$ cat config.mk
export PLATFORM = asap7
export DESIGN_NAME = reg_bank
export DESIGN_NICKNAME = d
export VERILOG_FILES = /design/src/rtl/reg_bank.sv
export SDC_FILE = /design/constraint.sdc
export NUM_CORES = 2
export LEC_CHECK = 0
export BUFFER_PORTS_ARGS = -buffer_cell BUFx4_ASAP7_75t_R
export CAP_MARGIN = 5
export CORE_MARGIN = 0.5
export CORE_UTILIZATION = 30
export CORNER = BC
export CTS_CLUSTER_DIAMETER = 8
export DETAILED_ROUTE_END_ITERATION = 10
export GPL_TIMING_DRIVEN = 0
export SLEW_MARGIN = 5
export SYNTH_ARGS = -nofsm -noshare
export SYNTH_HDL_FRONTEND = slang
export SYNTH_SLANG_ARGS = --single-unit
$ cat constraint.sdc
# times in ps, capacitances in fF
create_clock -name clk -period 3790 [get_ports clk]
set_input_delay 758 -clock clk [delete_from_list [all_inputs] [get_ports clk]]
set_output_delay 758 -clock clk [all_outputs]
set_load 1 [all_outputs]
$ cat src/rtl/reg_bank.sv
// 32 x 32-bit register file: two combinational read ports, one synchronous write port.
// Optional same-cycle write-to-read forwarding is enabled by defining REG_BANK_BYPASS_EN.
module reg_bank #(
  parameter int unsigned SP_INDEX = 29,
  parameter logic [31:0] SP_RESET = 32'd227
) (
  input  logic        clk,
  input  logic        reset,
  input  logic        reg_write,
  input  logic [4:0]  write_reg,
  input  logic [31:0] write_data,
  input  logic [4:0]  read_reg1,
  input  logic [4:0]  read_reg2,
  output logic [31:0] read_data1,
  output logic [31:0] read_data2
);

  localparam logic [4:0] SP_IDX = 5'(SP_INDEX);

  logic [31:0] regs_q [32];
  logic [31:0] regs_d [32];
  logic        wr_en;

  // Gating on reg_write first keeps an undriven write_reg from selecting a row.
  always_comb begin
    wr_en = 1'b0;
    if (reg_write) begin
      wr_en = (write_reg != 5'd0);
    end
  end

  always_comb begin
    regs_d = regs_q;
    if (wr_en) begin
      regs_d[write_reg] = write_data;
    end
  end

  always_ff @(posedge clk or posedge reset) begin
    if (reset) begin
      regs_q         <= '{default: '0};
      regs_q[SP_IDX] <= SP_RESET;
    end else begin
      regs_q <= regs_d;
    end
  end

  always_comb begin
    read_data1 = '0;
    if (read_reg1 != 5'd0) begin
      read_data1 = regs_q[read_reg1];
`ifdef REG_BANK_BYPASS_EN
      if (!reset && wr_en && (read_reg1 == write_reg)) begin
        read_data1 = write_data;
      end
`endif
    end
  end

  always_comb begin
    read_data2 = '0;
    if (read_reg2 != 5'd0) begin
      read_data2 = regs_q[read_reg2];
`ifdef REG_BANK_BYPASS_EN
      if (!reset && wr_en && (read_reg2 == write_reg)) begin
        read_data2 = write_data;
      end
`endif
    end
  end

endmodule

==> flow_results.org <==
** Synthesis
- Xor-xnor portion of the synthesized cell area :: 0%
- Cell area after synthesis :: approximately 930 um^2
- Gate count of the mapped netlist :: approximately 7000
- Flip-flop and latch count after synthesis :: 992
- Simple-gate share of the synthesized area :: approximately 19%
- Of the total synthesized cell area, the portion taken by full adders, half adders and majority gates is 0%.
- After synthesis, the largest family of logic cells by area is compound AO/OA/AOI/OAI gates.
- Summing the areas of all compound-gate instances in the mapped netlist gives 31.8% of the synthesized area.
- Number of distinct standard cells referenced by the synthesized netlist :: 30
- For this run, the number of Yosys warnings is 1.
- Asr flop ratio synth :: between 90% and 100%
- Sequential cells were found to cover just over 40% of the synthesized design area.
- Average size of a mapped cell :: 0.134 um^2
- Main synth FF type :: DFFASRHQNx1_ASAP7_75t_R

** Timing
- Number of hold-slack violations in the final timing report :: 0
- Final clock period utilization by the worst path :: a little under half
- The worst path in the final design needs a cycle of roughly 1800 ps, including I/O delays and setup.
- Setup total negative slack on the finished layout was measured at 0 ps.
- Number of max-slew violations in the final report :: 0
- Clock skew on the completed layout was measured at 0 ps.
- Measured against its own limit, the worst slew margin works out to between 50 and 60%.
- Setup violations remaining at the end of the flow were counted as 0.
- Achievable Freq :: 550 MHz
- RSZ-0062 raised after global routing :: no
- Actual slew at the worst max-slew pin :: between 150 and 200 ps

** Clock network
- Hold-fix buffers, CTS :: 0
- Total number of clock tree sinks :: 992
- Once the clock tree was built, the resizer swapped 0 gates to a different size.
- TritonCTS built the clock tree.
- Clock Path Buffers :: 3
- CTS clk-pin slew, worst paths :: between 10 and 15 ps
- Clock network latency to the later pin of the worst-skew pair :: about 86 ps
- Number of buffers inserted to repair setup after CTS :: 0
- Library cell used as clock root buffer :: BUFx16f_ASAP7_75t_R
- Counting the buffers created by CTS gives 99.
- Number of levels in the clock H-tree :: 3

** Floorplanning
- The floorplan has approximately 210 rows.
- The die covers 3210 um^2.
- The region available for standard cell placement spans 3080 um^2.
- Initial Utilization :: a little under a third
- Die boundary width :: 56.6 um
- For this design the top-level I/O count stands at 114.
- Die extent in y :: between 50 and 60 um

** GRT
- Across every metal layer, demand over resource in global routing totals about 17%.
- Entering global routing, the biggest net connects 63 pins.
- Overall overflow remaining after global route :: 0
- The via count of the first global-routing pass was slightly below 70000.
- Global-route wire length before repair :: 59100 um

** Finish
- More flip-flops sit in one register than any other, and that register is regs_q.
- In the final design database the tool counted roughly 8000 nets.
- In the layout the commonest cells are NAND2x1_ASAP7_75t_R (1407), OA21x2_ASAP7_75t_R (994), DFFASRHQNx1_ASAP7_75t_R (992), TIEHIx1_ASAP7_75t_R (992), OA211x2_ASAP7_75t_R (739).
- Syn-to-layout area delta :: 15.6%
- At the end of the flow the core is filled with cells to 34.9%.
- Antenna diodes :: 0
- The library cell used most frequently in the layout, excluding fill and tap cells, is NAND2x1_ASAP7_75t_R.
- Counting the fill cells in the layout gives roughly 14000.
- Layout cell share with drive strength beyond 1 :: between 30% and 40%
- The register with the most flip-flops in the layout has 992 of them.
- The largest registers in the layout are regs_q (992).

** Routing
- The first routing iteration left around 3300 violations.
- The count of nets left with antenna violations once routing finished came out at 0.
- Detailed routing inserted a total of a little under 90000 vias.
- Wires add up to approximately 47000 um.
- After detailed routing, the number of vias per cell comes to about 10.
- After detailed routing, the average wire length per cell comes to around 5.3 um.
- Number of optimization iterations in the first detailed-route pass :: 6
- Number of design rule violations left after detail routing :: 0

** Power and ir drop
- For this design the static power due to leakage is about 580 nW.
- Power spread over the standard cell area amounts to ~1500 nW/um^2.
- The worst-case IR drop observed on VDD is 0.678 mV.

** Min path
- The worst hold path belongs to the class flop to flop.
- Hold Crit Endpoint :: regs_q[703]
- The startpoint identified for the worst hold timing path is regs_q[703].
- Hold-critical path depth :: 2

** Worst setup path
- Critical Setup Path Class :: input port to primary output
- In this run the register-to-register setup slack is roughly 3700 ps.
- Launching element type of the critical path :: input port
- Data on the critical path is required at its endpoint by about 3000 ps.
- The endpoint identified for the worst register-to-register timing path is regs_q[982].
- Capturing element type of the critical path :: primary output
- The worst register-to-register path begins at regs_q[982].
- Biggest fanout along the worst timing path :: 10
- Number of cell instances on the worst register-to-register path :: 2
- Critical path origin :: read_reg2[1]
- Worst endpoint data arrival time :: roughly 1100 ps

** Placement
- DP HPWL :: 35400 um
- The count of buffers added on input and output ports is around 100.
- Gp weighted congestion :: roughly 0.76

** Outcome
- The run finished with clean final reports.

** Run
- Max-cap violations in this run came to 0.
==> cells by family (layout without fill, tap and decap cells) <==
kind of cell / count (synthesis) / after routing
AND/OR/NAND/NOR: 2044 / 2044
AO/OA/AOI/OAI: 2659 / 2659
buffers and inverters: 1256 / 1567
other: 1 / 992
flip-flops: 992 / 992
==> metrics by stage <==
| step | setup WS [ps] | hold WS, ps | std cells | area [um^2] | power (mW) |
|---|---|---|---|---|---|
| 2_1_floorplan | 479 | 46.9 | 7943 | 972 | 0.961 |
| 3_3_place_gp | -143 | 48.3 | 8664 | 1000 | 1.07 |
| 3_5_place_dp | 1981 | 48.0 | 8684 | 1010 | 1.02 |
| 4_1_cts | 1983 | 48.6 | 8871 | 1070 | 1.63 |
| 5_1_grt | 1975 | 49.4 | 8871 | 1070 | 1.66 |
| 6_report | 1973 | 48.3 | 8871 | 1070 | 1.65 |
==> area by class of cell <==
| cell class | count | area [um^2] | area share (%) |
|---|---|---|---|
| multi-input cells | 4703 | 475 | 44.2 |
| inverters | 519 | 22.8 | 2.12 |
| plain buffers | 737 | 55.1 | 5.14 |
| clock inverters | 78 | 21.6 | 2.01 |
| clock buffers | 109 | 44.5 | 4.15 |
| repair buffers | 124 | 17.0 | 1.59 |
| well taps | 617 | 18.0 | 1.68 |
| flip-flops and latches | 992 | 376 | 35.0 |
| tie cells | 992 | 43.4 | 4.04 |
==> report_power, final <==
part	switching, mW	internal (mW)
logic	0.230	0.241
registers	0.0842	0.475
clock network	0.234	0.383
total	0.548	1.10
==> cells in the mapped netlist (all sizes together), types with 12 or more instances <==
library cell	count	area [um^2]
OAI21	48	5.60
INV	519	22.7
AOI221	70	14.3
DFFASRHQN	992	376
AO31	14	3.27
OR2	14	1.22
BUF	737	55.1
NAND2	1411	124
OA33	30	4.37
OA31	49	10.7
OA211	739	86.2
OR3	236	20.6
AO221	101	14.7
AOI22	12	1.75
OA21	994	101
NOR2	70	6.12
AND3	76	6.65
OR5	12	1.40
AO21	597	52.2
AND2	222	19.4
==> worst max-delay path by stage <==
stage,to,slack (ps),cells past startpoint
after floorplan,regs_q[64],479,1
after global placement,regs_q[65],-143,2
after detailed placement,read_data2[14],1981,9
after CTS,read_data2[14],1983,9
after global routing,read_data2[14],1975,9
final,read_data2[22],1973,9
==> metal layers <==
metal | track usage, % | part of all wire [%] | wire (um) | up-vias
M1 | - | - | - | 25400
M3 | 30.1 | 42 | 19800 | 11800
M2 | 32.4 | 27 | 12700 | 48500
M6 | 0 | 0.50 | 232 | 14
M5 | 8.25 | 8.2 | 3860 | 287
M7 | 0.101 | 0.098 | 46 | -
M4 | 12.3 | 22 | 10100 | 2288
==> critical path: stages <==
cell                  delay, ps
BUFx4_ASAP7_75t_R            20
INVx2_ASAP7_75t_R            15
BUFx2_ASAP7_75t_R            37
AND2x2_ASAP7_75t_R           39
BUFx2_ASAP7_75t_R            43
AOI221x1_ASAP7_75t_R         26
AO221x1_ASAP7_75t_R          36
OA31x2_ASAP7_75t_R           34
BUFx4_ASAP7_75t_R            24
Note: power is estimated with default switching activity, not from simulation.
